$ cat src/rtl/menu_pkg.sv
// Shared constants, FSM encoding and menu artwork for menu_index_fetch.
// Optional highlight blink is enabled by defining MENU_BLINK_EN.
package menu_pkg;

    localparam int IMG_W     = 160;
    localparam int IMG_H     = 120;
    localparam int ROM_DEPTH = IMG_W * IMG_H;

    localparam logic [3:0] INDEX_BG = 4'h4;
    localparam logic [3:0] INDEX_HL = 4'h3;

    localparam int BLINK_LOG2 = 4;

    localparam logic [7:0] KEY_W     = 8'h1A;
    localparam logic [7:0] KEY_S     = 8'h16;
    localparam logic [7:0] KEY_ENTER = 8'h28;

    // Inclusive screen-space button bounds, element b is button b.
    localparam logic [2:0][9:0] BTN_X0 = {10'd240, 10'd240, 10'd240};
    localparam logic [2:0][9:0] BTN_X1 = {10'd399, 10'd399, 10'd399};
    localparam logic [2:0][9:0] BTN_Y0 = {10'd320, 10'd260, 10'd200};
    localparam logic [2:0][9:0] BTN_Y1 = {10'd359, 10'd299, 10'd239};

    typedef enum logic [1:0] {SEL0, SEL1, SEL2, LOCKED} menu_sel_t;

    // Menu image texel at a ROM address: dithered backdrop, a title
    // band, and three bordered button faces drawn with INDEX_BG.
    function automatic logic [3:0] menu_texel(input logic [14:0] a);
        int ai;
        int tx;
        int ty;
        int x0;
        int x1;
        int y0;
        int y1;
        logic [3:0] t;
        ai = int'(a);
        tx = ai % IMG_W;
        ty = ai / IMG_W;
        t  = 4'h7 ^ {ty[0], 2'b00, tx[0]};
        if (ty >= 10 && ty < 20 && tx >= 40 && tx < 120)
            t = 4'h2;
        for (int b = 0; b < 3; b++) begin
            x0 = int'(BTN_X0[b]) / 4;
            x1 = int'(BTN_X1[b]) / 4;
            y0 = int'(BTN_Y0[b]) / 4;
            y1 = int'(BTN_Y1[b]) / 4;
            if (tx >= x0 && tx <= x1 && ty >= y0 && ty <= y1)
                t = (tx == x0 || tx == x1 || ty == y0 || ty == y1)
                    ? 4'h1 : INDEX_BG;
        end
        if (ai >= ROM_DEPTH)
            t = 4'h0;
        return t;
    endfunction

endpackage

$ cat src/rtl/menu_rom.sv
// 19200x4 synchronous-read menu image ROM, one-cycle read latency.
// Contents come from menu_texel; the read register is not reset.
module menu_rom
    import menu_pkg::*;
(
    input  logic        Clk,
    input  logic [14:0] addr,
    output logic [3:0]  data
);

    // Registered read so the ROM maps onto block memory.
    always_ff @(posedge Clk)
        data <= menu_texel(addr);

endmodule

$ cat src/rtl/menu_index_fetch.sv
// Pixel-to-palette-index pipeline with keyboard button selection.
// Define MENU_BLINK_EN to make the highlight blink every 16 frames.
module menu_index_fetch
    import menu_pkg::*;
(
    input  logic       Clk,
    input  logic       Reset_n,
    input  logic [9:0] DrawX,
    input  logic [9:0] DrawY,
    input  logic       blank_in,
    input  logic       menu_en,
    input  logic [7:0] keycode,
    output logic [3:0] index_out,
    output logic       blank_out,
    output logic [1:0] sel_id,
    output logic       sel_valid
);

    menu_sel_t   state;
    logic [7:0]  key_prev;
    logic        key_edge;
    logic [1:0]  sel_up;
    logic [1:0]  sel_dn;
    logic        hl_on;
    logic        in_range;
    logic [2:0]  in_btn;
    logic        sel_btn;
    logic [14:0] addr_c;
    logic [14:0] s1_addr;
    logic        s1_hit;
    logic        s1_blank;
    logic        s2_hit;
    logic        s2_blank;
    logic [3:0]  rom_data;

    assign in_range = (DrawX < 10'd640) && (DrawY < 10'd480);
    assign addr_c   = in_range
        ? 15'(DrawY[9:2]) * 15'(IMG_W) + 15'(DrawX[9:2])
        : '0;

    // Which button rectangles contain the current pixel.
    always_comb begin
        for (int b = 0; b < 3; b++)
            in_btn[b] = in_range
                && DrawX >= BTN_X0[b] && DrawX <= BTN_X1[b]
                && DrawY >= BTN_Y0[b] && DrawY <= BTN_Y1[b];
    end

    // Pick the rectangle belonging to the selected button.
    always_comb begin
        sel_btn = 1'b0;
        case (sel_id)
            2'd0:    sel_btn = in_btn[0];
            2'd1:    sel_btn = in_btn[1];
            2'd2:    sel_btn = in_btn[2];
            default: sel_btn = 1'b0;
        endcase
    end

`ifdef MENU_BLINK_EN
    logic [BLINK_LOG2:0] frame_cnt;

    // Count frames at the top-left pixel to pace the blink.
    always_ff @(posedge Clk or negedge Reset_n) begin
        if (!Reset_n)
            frame_cnt <= '0;
        else if (DrawX == 10'd0 && DrawY == 10'd0)
            frame_cnt <= frame_cnt + {{BLINK_LOG2{1'b0}}, 1'b1};
    end

    assign hl_on = frame_cnt[BLINK_LOG2] || (state == LOCKED);
`else
    assign hl_on = 1'b1;
`endif

    // Stage 1: address, highlight eligibility and blank.
    always_ff @(posedge Clk or negedge Reset_n) begin
        if (!Reset_n) begin
            s1_addr  <= '0;
            s1_hit   <= 1'b0;
            s1_blank <= 1'b0;
        end else begin
            s1_addr  <= addr_c;
            s1_hit   <= sel_btn && hl_on;
            s1_blank <= blank_in;
        end
    end

    menu_rom u_rom (
        .Clk  (Clk),
        .addr (s1_addr),
        .data (rom_data)
    );

    // Stage 2: carry side info alongside the ROM read.
    always_ff @(posedge Clk or negedge Reset_n) begin
        if (!Reset_n) begin
            s2_hit   <= 1'b0;
            s2_blank <= 1'b0;
        end else begin
            s2_hit   <= s1_hit;
            s2_blank <= s1_blank;
        end
    end

    // Stage 3: highlight substitution and blanking.
    always_ff @(posedge Clk or negedge Reset_n) begin
        if (!Reset_n) begin
            index_out <= '0;
            blank_out <= 1'b0;
        end else begin
            blank_out <= s2_blank;
            if (!s2_blank)
                index_out <= '0;
            else if (s2_hit && rom_data == INDEX_BG)
                index_out <= INDEX_HL;
            else
                index_out <= rom_data;
        end
    end

    assign key_edge = (keycode != 8'h00) && (key_prev == 8'h00);
    assign sel_up   = (sel_id == 2'd0) ? 2'd2 : sel_id - 2'd1;
    assign sel_dn   = (sel_id == 2'd2) ? 2'd0 : sel_id + 2'd1;

    // Selection FSM; leaving the menu overrides any key press.
    always_ff @(posedge Clk or negedge Reset_n) begin
        if (!Reset_n) begin
            state     <= SEL0;
            sel_id    <= 2'd0;
            sel_valid <= 1'b0;
            key_prev  <= 8'h00;
        end else begin
            key_prev  <= keycode;
            sel_valid <= 1'b0;
            if (!menu_en) begin
                state  <= SEL0;
                sel_id <= 2'd0;
            end else if (key_edge && state != LOCKED) begin
                unique case (1'b1)
                    keycode == KEY_W: begin
                        state  <= menu_sel_t'(sel_up);
                        sel_id <= sel_up;
                    end
                    keycode == KEY_S: begin
                        state  <= menu_sel_t'(sel_dn);
                        sel_id <= sel_dn;
                    end
                    keycode == KEY_ENTER: begin
                        state     <= LOCKED;
                        sel_valid <= 1'b1;
                    end
                    default: ;
                endcase
            end
        end
    end

endmodule

$ cat config.mk
export PLATFORM = asap7
export DESIGN_NAME = menu_index_fetch
export DESIGN_NICKNAME = d
export VERILOG_FILES = /design/src/rtl/menu_pkg.sv /design/src/rtl/menu_rom.sv /design/src/rtl/menu_index_fetch.sv
export SDC_FILE = /design/constraint.sdc
export NUM_CORES = 1
export LEC_CHECK = 0
export BUFFER_PORTS_ARGS = -buffer_cell BUFx4_ASAP7_75t_R
export CORE_MARGIN = 1
export CORE_UTILIZATION = 42
export CORNER = BC
export DETAILED_ROUTE_END_ITERATION = 10
export SLEW_MARGIN = 25
export SYNTH_ARGS = -nofsm -noshare
export SYNTH_HDL_FRONTEND = slang
export SYNTH_SLANG_ARGS = --single-unit
$ cat constraint.sdc
# times in ps, capacitances in fF
create_clock -name Clk -period 575 [get_ports Clk]
set_clock_uncertainty 5 [all_clocks]
set_input_delay 57.5 -clock Clk [delete_from_list [all_inputs] [get_ports Clk]]
set_output_delay 57.5 -clock Clk [all_outputs]
set_load 0.5 [all_outputs]
==> results of run 1 <==
-- worst register-to-register path, stage delays in order (launching register included) --
cell and delay (ps):
DFFASRHQNx1 78, INVx2 32, AND2x2 26, OA211x2 22
AO32x1 40, AO221x1 38, NAND2x1 22, OR3x1 43
AO211x2 38, AO21x1 32, OAI21x1 22, OA222x2 27
OA211x2 29, OR4x1 31, NAND3x1 10
-- state kept, by name (all words and copies together) (netlist names) --
register / count
sel_valid: 1
u_rom.data: 4
s2_hit: 1
index_out: 4
state: 2
sel_id: 2
blank_out: 1
key_prev: 8
s1_hit: 1
s2_blank: 1
s1_addr: 15
s1_blank: 1
-- cell usage after synthesis, types with 13 or more instances --
cell / n
OAI21x1: 15
OA21x2: 16
AOI21x1: 13
NAND2x1: 33
BUFx2: 17
DFFASRHQNx1: 37
AND4x1: 20
OR3x1: 31
AND2x2: 42
INVx1: 38
AND3x1: 27
OA211x2: 19
AO21x1: 26
NOR2x1: 16
-- per-stage QoR --
stage / total power, mW / cell area (µm²) / util [%] / hold slack (ps) / instances
floorplan: 0.4750 / 62.18 / - / 25.83 / 516
global route: 0.5846 / 66.88 / 47.17 / 9.680 / 624
CTS: 0.5625 / 66.88 / 47.17 / 11.45 / 624
finish: 0.5617 / 66.88 / 47.17 / 12.18 / 624
global placement: 0.4983 / 66.12 / 46.64 / 26.34 / 616
detailed placement: 0.5014 / 66.12 / 46.64 / 26.53 / 616
-- routing by layer --
metal,vias to the layer above,routed length [µm],track usage (%)
M1,1803,-,-
M2,2589,445,16.43
M3,214,627,16.66
M4,51,66,1.525
M5,0,40,1.825
M6,0,0,0
M7,-,0,0
-- path summary, 6_finish.rpt --
kind	depth (start not counted)	end	slack, ps
max	14	u_rom.data[0]	70
min	1	s1_blank	12
max reg2reg	14	u_rom.data[0]	70
min reg2reg	1	s2_hit	26
max in group asynchronous	1	index_out[1]	524
min in group asynchronous	1	sel_id[1]	19
-- layout make-up --
class	instances	area (µm²)	share of cell area (%)
Tap cell	88	2.566	3.837
Inverter	42	1.925	2.878
Timing Repair Buffer	42	4.214	6.300
Multi-Input combinational cell	366	40.61	60.72
Tie cell	37	1.618	2.420
Clock buffer	7	0.6561	0.9810
Sequential cell	41	15.19	22.72
Clock inverter	1	0.1021	0.1526
-- power by group --
| part | total (mW) | internal, mW | switching (mW) |
|---|---|---|---|
| Combinational | 0.386 | 0.177 | 0.209 |
| Sequential | 0.114 | 0.0999 | 0.0137 |
| Clock | 0.0617 | 0.0267 | 0.0349 |
-- logic make-up after synthesis --
kind of cell	after synthesis	share of synthesized area [%]
AOI/OAI and AO/OA	132	27.26
xor gates and xnor gates	21	5.581
adders and majority gates	6	2.021
buffers and inverters	72	7.866
DFF	41	25.07
other	1	0.07217
and+or+nand+nor	207	32.14
-- placed cells by master, fill, tap and decap left out, drive strengths merged, types with 11 or more instances in the layout --
cell type | Yosys | routed
AND2 | 44 | 44
AND3 | 27 | 27
AND4 | 20 | 20
AO21 | 27 | 27
AOI21 | 13 | 13
BUF | 30 | 49
DFFASRHQN | 37 | 37
INV | 42 | 43
NAND2 | 33 | 33
NOR2 | 17 | 17
OA21 | 16 | 16
OA211 | 19 | 19
OAI21 | 15 | 15
OR3 | 31 | 31
OR4 | 11 | 11
TIEHI | 1 | 37
XNOR2 | 11 | 11
==> impl_metrics.csv, run 1 <==
group,metric,value,unit
status,status,"completed",
yosys,synth_flop_cell,"DFFASRHQNx1",
grt,grt_max_degree,38,
sta,period_needed,505.1,ps
worst_setup_path,critical_path.top_delay_family,"compound AO/OA/AOI/OAI gates",
clock_network,clk_latency,42,ps
yosys,synth_top_area_share,23.14,%
floorplanning,die-area,196.3,µm²
place,port_buffers,37,
floorplanning,start_util,42.75,%
yosys,synthArstFlopShare,90.24,%
sta,finalWorstSetupSlack,69.93,ps
final_layout,num_antenna_cells,0,
clock_network,cts-root-buf,"BUFx4",
final_layout,nNetsFinal,573,
drt,vias_per_cell,7.463,
worst_setup_path,crit_path_start_kind,"flop",
sta,worstMarginPinSlew,96.06,ps
place,place.gp.congestion,0.5332,
clock_network,cts_setup_buffers,0,
yosys,syn_area,60.61,µm²
final_layout,drive_above_1_share,33.58,%
drt,ant_nets,0,
worst_setup_path,cp.arrival,532,ps
drt,via_count,4657,
yosys,syn_avg_cell_area,0.1263,µm²
worst_setup_path,endpoint_kind,"flop",
flow_run,cap_violations,0,
drt,routed_wl,1179,µm
clock_network,cts_resized,0,
clock_network,cts_tree,"built",
sta,hold_violations,0,
final_layout,fillCellCount,785,
yosys,synth_cells,480,
floorplanning,dieWidth,14.01,µm
drt,dr.pass1.iters,4,
clock_network,cts_buffer_depth,2,
grt,grt_pass1_wl,1995,µm
worst_setup_path,worstSetupPathType,"reg -> reg",
sta,finalCritPeriodShare,87.84,%
sta,tns,0,ps
worst_hold_path,hold_class,"in -> reg",
sta,max_freq,1980,MHz
floorplanning,core_area,141.8,µm²
grt,globalRouteTotalUtil,7.575,%
drt,wl_per_cell,1.889,µm
yosys,seq_area_frac_synth,25.07,%
clock_network,clkSinkCount,41,
worst_setup_path,critPathMaxFanout,13,
worst_setup_path,crit_path_start,"s1_addr[9]",
yosys,synth_area_leaders,"DFFASRHQNx1 (23%), AND2x2 (6.1%), NAND2x1 (4.8%)",
yosys,ys_types,51,
worst_setup_path,rr_startpoint,"s1_addr[9]",
pwr,p_leak,39.23,nW
sta,rsz0062_at_grt,"false",
place,place_ws,78.90,ps
worst_hold_path,hold_start,"blank_in",
sta,setup_violations,0,
pwr,vdd_drop_max,1543,µV
yosys,ys_warn_count,1,
place,dp_hpwl,920.6,µm
final_layout,area.growth.synth_to_final,10.34,%
grt,grt_pass1_vias,4316,
drt,drcViolationCount,0,
floorplanning,die_h,14.01,µm
worst_setup_path,path_buf_inv,1,
sta,maxSlewHeadroom,69.98,%
drt,drt_iter0_drc,173,
yosys,ys_ff_latch,41,
clock_network,clk_pin_slew,19,ps
floorplanning,num_rows,44,
pwr,p_per_area,8398,mW/mm²
worst_setup_path,cpMostUsedCell,"OA211x2",
worst_setup_path,required,601,ps
worst_setup_path,worst_path_largest_cell_delay,78,ps
clock_network,cts_buffers,5,
sta,drv_slew,0,
floorplanning,pin_count,40,
clock_network,h-tree-depth,2,
clock_network,holdBufCountCts,0,
worst_setup_path,path_cells,"INVx2, AND2x2, OA211x2, AO32x1, AO221x1, NAND2x1, OR3x1, AO211x2, AO21x1, OAI21x1, OA222x2, OA211x2, OR4x1, NAND3x1",
worst_setup_path,cpMaxStageDelayCell,"DFFASRHQNx1",
yosys,synth_top_area_cell,"DFFASRHQNx1",
grt,overflow,0,
Note: power is estimated with default switching activity, not from simulation.
==> inputs of run 2 (changes only) <==
--- a/config.mk
+++ b/config.mk
@@ -10,6 +10,7 @@
 export CORE_UTILIZATION = 42
 export CORNER = BC
 export DETAILED_ROUTE_END_ITERATION = 10
+export RECOVER_POWER = 50
 export SLEW_MARGIN = 25
 export SYNTH_ARGS = -nofsm -noshare
 export SYNTH_HDL_FRONTEND = slang
==> run 2 against run 1 <==
Worst setup slack unchanged; design area barely moved; clock power about the same; combinational power is essentially flat; critical path type unchanged; register-to-register slack about the same.
==> impl_metrics.csv, run 2 (synthesized netlist as in run 1, its figures left out) <==
group,metric,value,unit
clock_network,cts_buffer_depth,2,
clock_network,cts_setup_buffers,0,
grt,grt_max_degree,38,
worst_setup_path,rr_startpoint,"s1_addr[9]",
floorplanning,die_h,14.01,µm
place,place_area,66.12,µm²
floorplanning,core_area,141.8,µm²
worst_setup_path,cpMaxStageDelayCell,"DFFASRHQNx1",
worst_setup_path,worstSetupPathType,"reg -> reg",
drt,drt_iter0_drc,173,
floorplanning,start_util,42.75,%
worst_hold_path,holdPathEnd,"s1_blank",
worst_setup_path,cpMostUsedCell,"OA211x2",
flow_run,cap_violations,0,
drt,dr.pass1.iters,4,
worst_setup_path,reg2reg_setup_slack,70,ps
clock_network,cts_buffers,5,
drt,routed_wl,1179,µm
drt,ant_nets,0,
grt,globalRouteTotalUtil,7.575,%
place,port_buffers,37,
final_layout,stdcell_area,66.85,µm²
clock_network,cts-root-buf,"BUFx4",
final_layout,nNetsFinal,573,
worst_setup_path,critical_path.top_delay_family,"compound AO/OA/AOI/OAI gates",
sta,drv_slew,0,
clock_network,holdBufCountCts,0,
final_layout,final_cell_mix,"AND2x2 (42), BUFx4 (41), INVx1 (38)",
drt,via_count,4655,
drt,drcViolationCount,0,
clock_network,clk_pin_slew,19,ps
drt,vias_per_cell,7.460,
worst_setup_path,path_buf_inv,1,
floorplanning,dieWidth,14.01,µm
clock_network,h-tree-depth,2,
worst_hold_path,hold_start,"blank_in",
final_layout,num_antenna_cells,0,
final_layout,final_common_cell,"AND2x2",
place,place.gp.congestion,0.5332,
sta,hold_violations,0,
floorplanning,num_rows,44,
sta,finalCritPeriodShare,87.84,%
final_layout,largest_register,"s1_addr",
worst_setup_path,cp.arrival,532,ps
sta,worstMarginPinSlew,133.0,ps
clock_network,cts_tree,"built",
final_layout,area.growth.synth_to_final,10.30,%
grt,overflow,0,
worst_setup_path,path_cells,"INVx2, AND2x2, OA211x2, AO32x1, AO221x1, NAND2x1, OR3x1, AO211x2, AO21x1, OAI21x1, OA222x2, OA211x2, OR4x1, NAND3x1",
worst_setup_path,worstRegToRegCells,14,
pwr,vdd_drop_max,1543,µV
grt,grt_pass1_vias,4316,
worst_setup_path,required,601,ps
clock_network,clkSinkCount,41,
worst_hold_path,whs_path_depth,1,
sta,maxSlewHeadroom,58.42,%
floorplanning,pin_count,40,
final_layout,top_regs,"s1_addr (15), key_prev (8)",
worst_setup_path,critPathMaxFanout,13,
worst_setup_path,crit_path_start_kind,"flop",
worst_hold_path,hold_class,"in -> reg",
final_layout,drive_above_1_share,33.58,%
place,dp_hpwl,920.6,µm
pwr,p_per_area,8401,mW/mm²
sta,rsz0062_at_grt,"false",
clock_network,clk_latency,42,ps
pwr,total_power,0.5616,mW
status,status,"completed",
sta,setup_violations,0,
clock_network,cts_resized,0,
sta,max_freq,1980,MHz
final_layout,largest_reg_flops,15,
grt,grt_pass1_wl,1995,µm
worst_setup_path,endpoint_kind,"flop",
worst_setup_path,worst_path_largest_cell_delay,78,ps
pwr,p_leak,39.20,nW
floorplanning,die-area,196.3,µm²
sta,period_needed,505.1,ps
sta,tns,0,ps
worst_setup_path,reg2reg_to,"u_rom.data[0]",
drt,wl_per_cell,1.889,µm
run 2: cell count changes in the layout (fill, tap and decap cells not counted):
cell   before  now
BUFx2       2    3
BUFx4      42   41
run 2: worst max path at each step:
stage | from | endpoint | depth (start not counted)
6_report | s1_addr[9] | u_rom.data[0] | 14
5_1_grt | s1_addr[9] | u_rom.data[0] | 14
4_1_cts | s1_addr[9] | u_rom.data[0] | 14
3_5_place_dp | s1_addr[9] | u_rom.data[0] | 14
3_3_place_gp | s1_addr[9] | u_rom.data[0] | 14
2_1_floorplan | s1_addr[11] | u_rom.data[0] | 15
run 2: cell type report:
| cell class | count | area [µm²] |
|---|---|---|
| clock inverters | 1 | 0.1021 |
| flip-flops and latches | 41 | 15.19 |
| repair buffers | 42 | 4.184 |
| tie cells | 37 | 1.618 |
| well taps | 88 | 2.566 |
| clock buffers | 7 | 0.6561 |
| fillers | 785 | 74.93 |
| multi-input cells | 366 | 40.61 |
| inverters | 42 | 1.925 |
run 2: through the flow:
stage / hold slack (ps) / std cells / setup WS (ps) / utilization [%]
after floorplan: 25.83 / 516 / 154.4 / -
final: 12.18 / 624 / 69.93 / 47.15
after global routing: 9.680 / 624 / 59.28 / 47.15
after detailed placement: 26.53 / 616 / 78.90 / 46.64
after global placement: 26.34 / 616 / 81.71 / 46.64
after CTS: 11.45 / 624 / 78.72 / 47.17
run 2: where the power goes:
| part | switching [mW] | total, mW | internal (mW) |
|---|---|---|---|
| registers | 0.0137 | 0.114 | 0.100 |
| clock network | 0.0349 | 0.0617 | 0.0267 |
| logic | 0.209 | 0.386 | 0.177 |
run 2: per-layer routing:
metal	part of all wire (%)	up-vias	global-route usage (%)	routed length, µm
M1	-	1803	-	-
M2	38	2587	16.43	445
M3	53	214	16.66	626
M4	5.6	51	1.525	66
M5	3.4	0	1.825	40
M6	0	0	0	0
M7	0	-	0	0
==> inputs of run 3 (changes only) <==
==> constraint.sdc (replaced) <==
# times in ps, capacitances in fF
create_clock -name Clk -period 436 [get_ports Clk]
set_clock_uncertainty 5 [all_clocks]
set_input_delay 43.6 -clock Clk [delete_from_list [all_inputs] [get_ports Clk]]
set_output_delay 43.6 -clock Clk [all_outputs]
set_load 0.5 [all_outputs]
==> run 3 against run 2 <==
Worst hold slack got worse by 10 ps; register-to-register slack got worse by 61 ps; largest power group unchanged; combinational power rose by 53%; via count rose by 3.6%; worst setup slack got worse by 61 ps; flip-flop and latch count did not move; wire length rose by 2.3%; sequential share of layout area fell by 1.5 points; critical path depth rose by 2; count of clock-buffer cells in the layout did not move; die area did not move.
==> impl_metrics.csv, run 3 (synthesized netlist as in run 1, its figures left out) <==
group,metric,value,unit
worst_setup_path,cp.arrival,454,ps
pwr,p_leak,44.37,nW
clock_network,clkSinkCount,41,
pwr,vdd_drop_max,2362,µV
final_layout,largest_register,"s1_addr",
grt,overflow,0,
drt,vias_per_cell,7.209,
final_layout,largest_reg_flops,15,
worst_setup_path,endpoint_kind,"flop",
sta,maxSlewHeadroom,57.09,%
final_layout,ff_latch_area,15.19,µm²
worst_setup_path,cpMostUsedCell,"OA211x2",
floorplanning,pin_count,40,
place,dp_hpwl,964,µm
drt,via_count,4823,
floorplanning,start_util,42.75,%
flow_run,cap_violations,0,
place,place_ws,2.746,ps
worst_setup_path,path_cells,"BUFx6f, INVx4, OR3x1, OA211x2, AO32x1, BUFx6f, AO21x2, OA211x2, OA31x2, OA21x2, OR3x1, OR4x1, OA211x2, OA211x2, OR4x1, NAND3x1",
floorplanning,die_h,14.01,µm
drt,routed_wl,1206,µm
final_layout,nNetsFinal,618,
clock_network,clk_pin_slew,18,ps
floorplanning,dieWidth,14.01,µm
worst_setup_path,critPathMaxFanout,17,
worst_setup_path,worst_path_largest_cell_delay,43,ps
worst_setup_path,reg2reg_setup_slack,9,ps
grt,grt_pass1_vias,4370,
sta,finalCritPeriodShare,97.97,%
place,place.gp.congestion,0.5467,
final_layout,top_regs,"s1_addr (15), key_prev (8)",
final_layout,multiInputGateArea,40.82,µm²
sta,max_freq,2341,MHz
drt,drcViolationCount,0,
sta,setup_violations,0,
final_layout,num_antenna_cells,0,
sta,tns,0,ps
worst_setup_path,worstSetupPathType,"reg -> reg",
final_layout,final_common_cell,"AND2x2",
floorplanning,die-area,196.3,µm²
sta,finalWorstSetupSlack,8.851,ps
final_layout,area.growth.synth_to_final,18.04,%
drt,ant_nets,0,
sta,drv_slew,0,
sta,period_needed,427.1,ps
sta,hold_violations,0,
drt,dr.pass1.iters,4,
status,status,"completed",
place,port_buffers,37,
clock_network,cts_buffers,5,
clock_network,cts_buffer_depth,2,
worst_setup_path,crit_path_start_kind,"flop",
final_layout,fillCellCount,763,
floorplanning,num_rows,44,
clock_network,h-tree-depth,2,
clock_network,clk_latency,42,ps
grt,grt_pass1_wl,1987,µm
worst_setup_path,cpMaxStageDelayCell,"DFFASRHQNx1",
worst_setup_path,required,463,ps
final_layout,drive_above_1_share,39.76,%
drt,drt_iter0_drc,145,
worst_hold_path,hold_class,"in -> reg",
grt,grt_max_degree,38,
drt,wl_per_cell,1.803,µm
clock_network,cts_tree,"built",
clock_network,cts-root-buf,"BUFx4",
pwr,p_per_area,11610,mW/mm²
final_layout,final_cell_mix,"AND2x2 (42), BUFx4 (41), INVx1 (38)",
grt,globalRouteTotalUtil,7.562,%
floorplanning,core_area,141.8,µm²
sta,worstMarginPinSlew,137.3,ps
==> run 3: cell count changes in the layout (fill, tap and decap cells not counted), moves of 2 or more <==
cell	change
AO221x1	-2
NAND2x2	+2
BUFx2	+7
BUFx6f	+8
NAND2x1	-2
AO221x2	+2
BUFx3	+28
BUFx8	+2
==> run 3: path summary, 6_finish.rpt <==
check                             from            end  cells past startpoint
min                         keycode[2]    key_prev[2]                      1
min in group asynchronous      Reset_n    s1_addr[12]                      1
max reg2reg                s1_addr[12]  u_rom.data[0]                     16
max in group asynchronous      Reset_n   index_out[3]                      1
max                        s1_addr[12]  u_rom.data[0]                     16
min reg2reg                   s1_blank       s2_blank                      1
==> run 3: repair_timing <==
action                                 in CTS  in global routing
endpoints found under the hold margin       7                  1
hold buffers                                7                  1
gates resized for setup                     0                  7
setup endpoints to repair                   0                  2
setup buffers                               0                 11
==> run 3: critical path, delay by kind of cell, from the launching register on <==
family	cells	cell delay, ps
AO/OA/AOI/OAI	8	206
AND/OR/NAND/NOR	5	108
buffers and inverters	3	50
flip-flops	1	43
==> run 3: per-layer routing <==
metal	GRT usage, %	vias up	wire length [µm]
M7	0	-	0
M6	0	0	0
M2	16.44	2666	448
M5	1.358	0	29
M3	16.96	230	653
M1	-	1892	-
M4	1.504	35	74
==> run 3: power breakdown <==
group | internal (mW) | total [mW] | switching, mW
Clock | 0.0499 | 0.0963 | 0.0464
Combinational | 0.292 | 0.590 | 0.298
Sequential | 0.132 | 0.145 | 0.0129
==> run 3: layout make-up <==
| class | instances | area share [%] |
|---|---|---|
| well taps | 88 | 3.587 |
| clock inverters | 1 | 0.1427 |
| clock buffers | 7 | 1.202 |
| inverters | 42 | 2.690 |
| tie cells | 37 | 2.262 |
| flip-flops and latches | 41 | 21.24 |
| repair buffers | 87 | 11.82 |
| multi-input cells | 366 | 57.06 |
==> run 3: metrics by stage <==
| step | std cells | power [mW] | utilization [%] | area [µm²] | hold WS (ps) |
|---|---|---|---|---|---|
| 6_report | 669 | 0.8305 | 50.46 | 71.54 | 2.047 |
| 5_1_grt | 669 | 0.8615 | 50.46 | 71.54 | 0.2411 |
| 4_1_cts | 656 | 0.8110 | 49.47 | 70.13 | 0.5174 |
| 3_5_place_dp | 641 | 0.7139 | 48.43 | 68.66 | 26.25 |
| 3_3_place_gp | 641 | 0.7103 | 48.43 | 68.66 | 26.47 |
| 2_1_floorplan | 516 | 0.6265 | - | 62.18 | 21.70 |
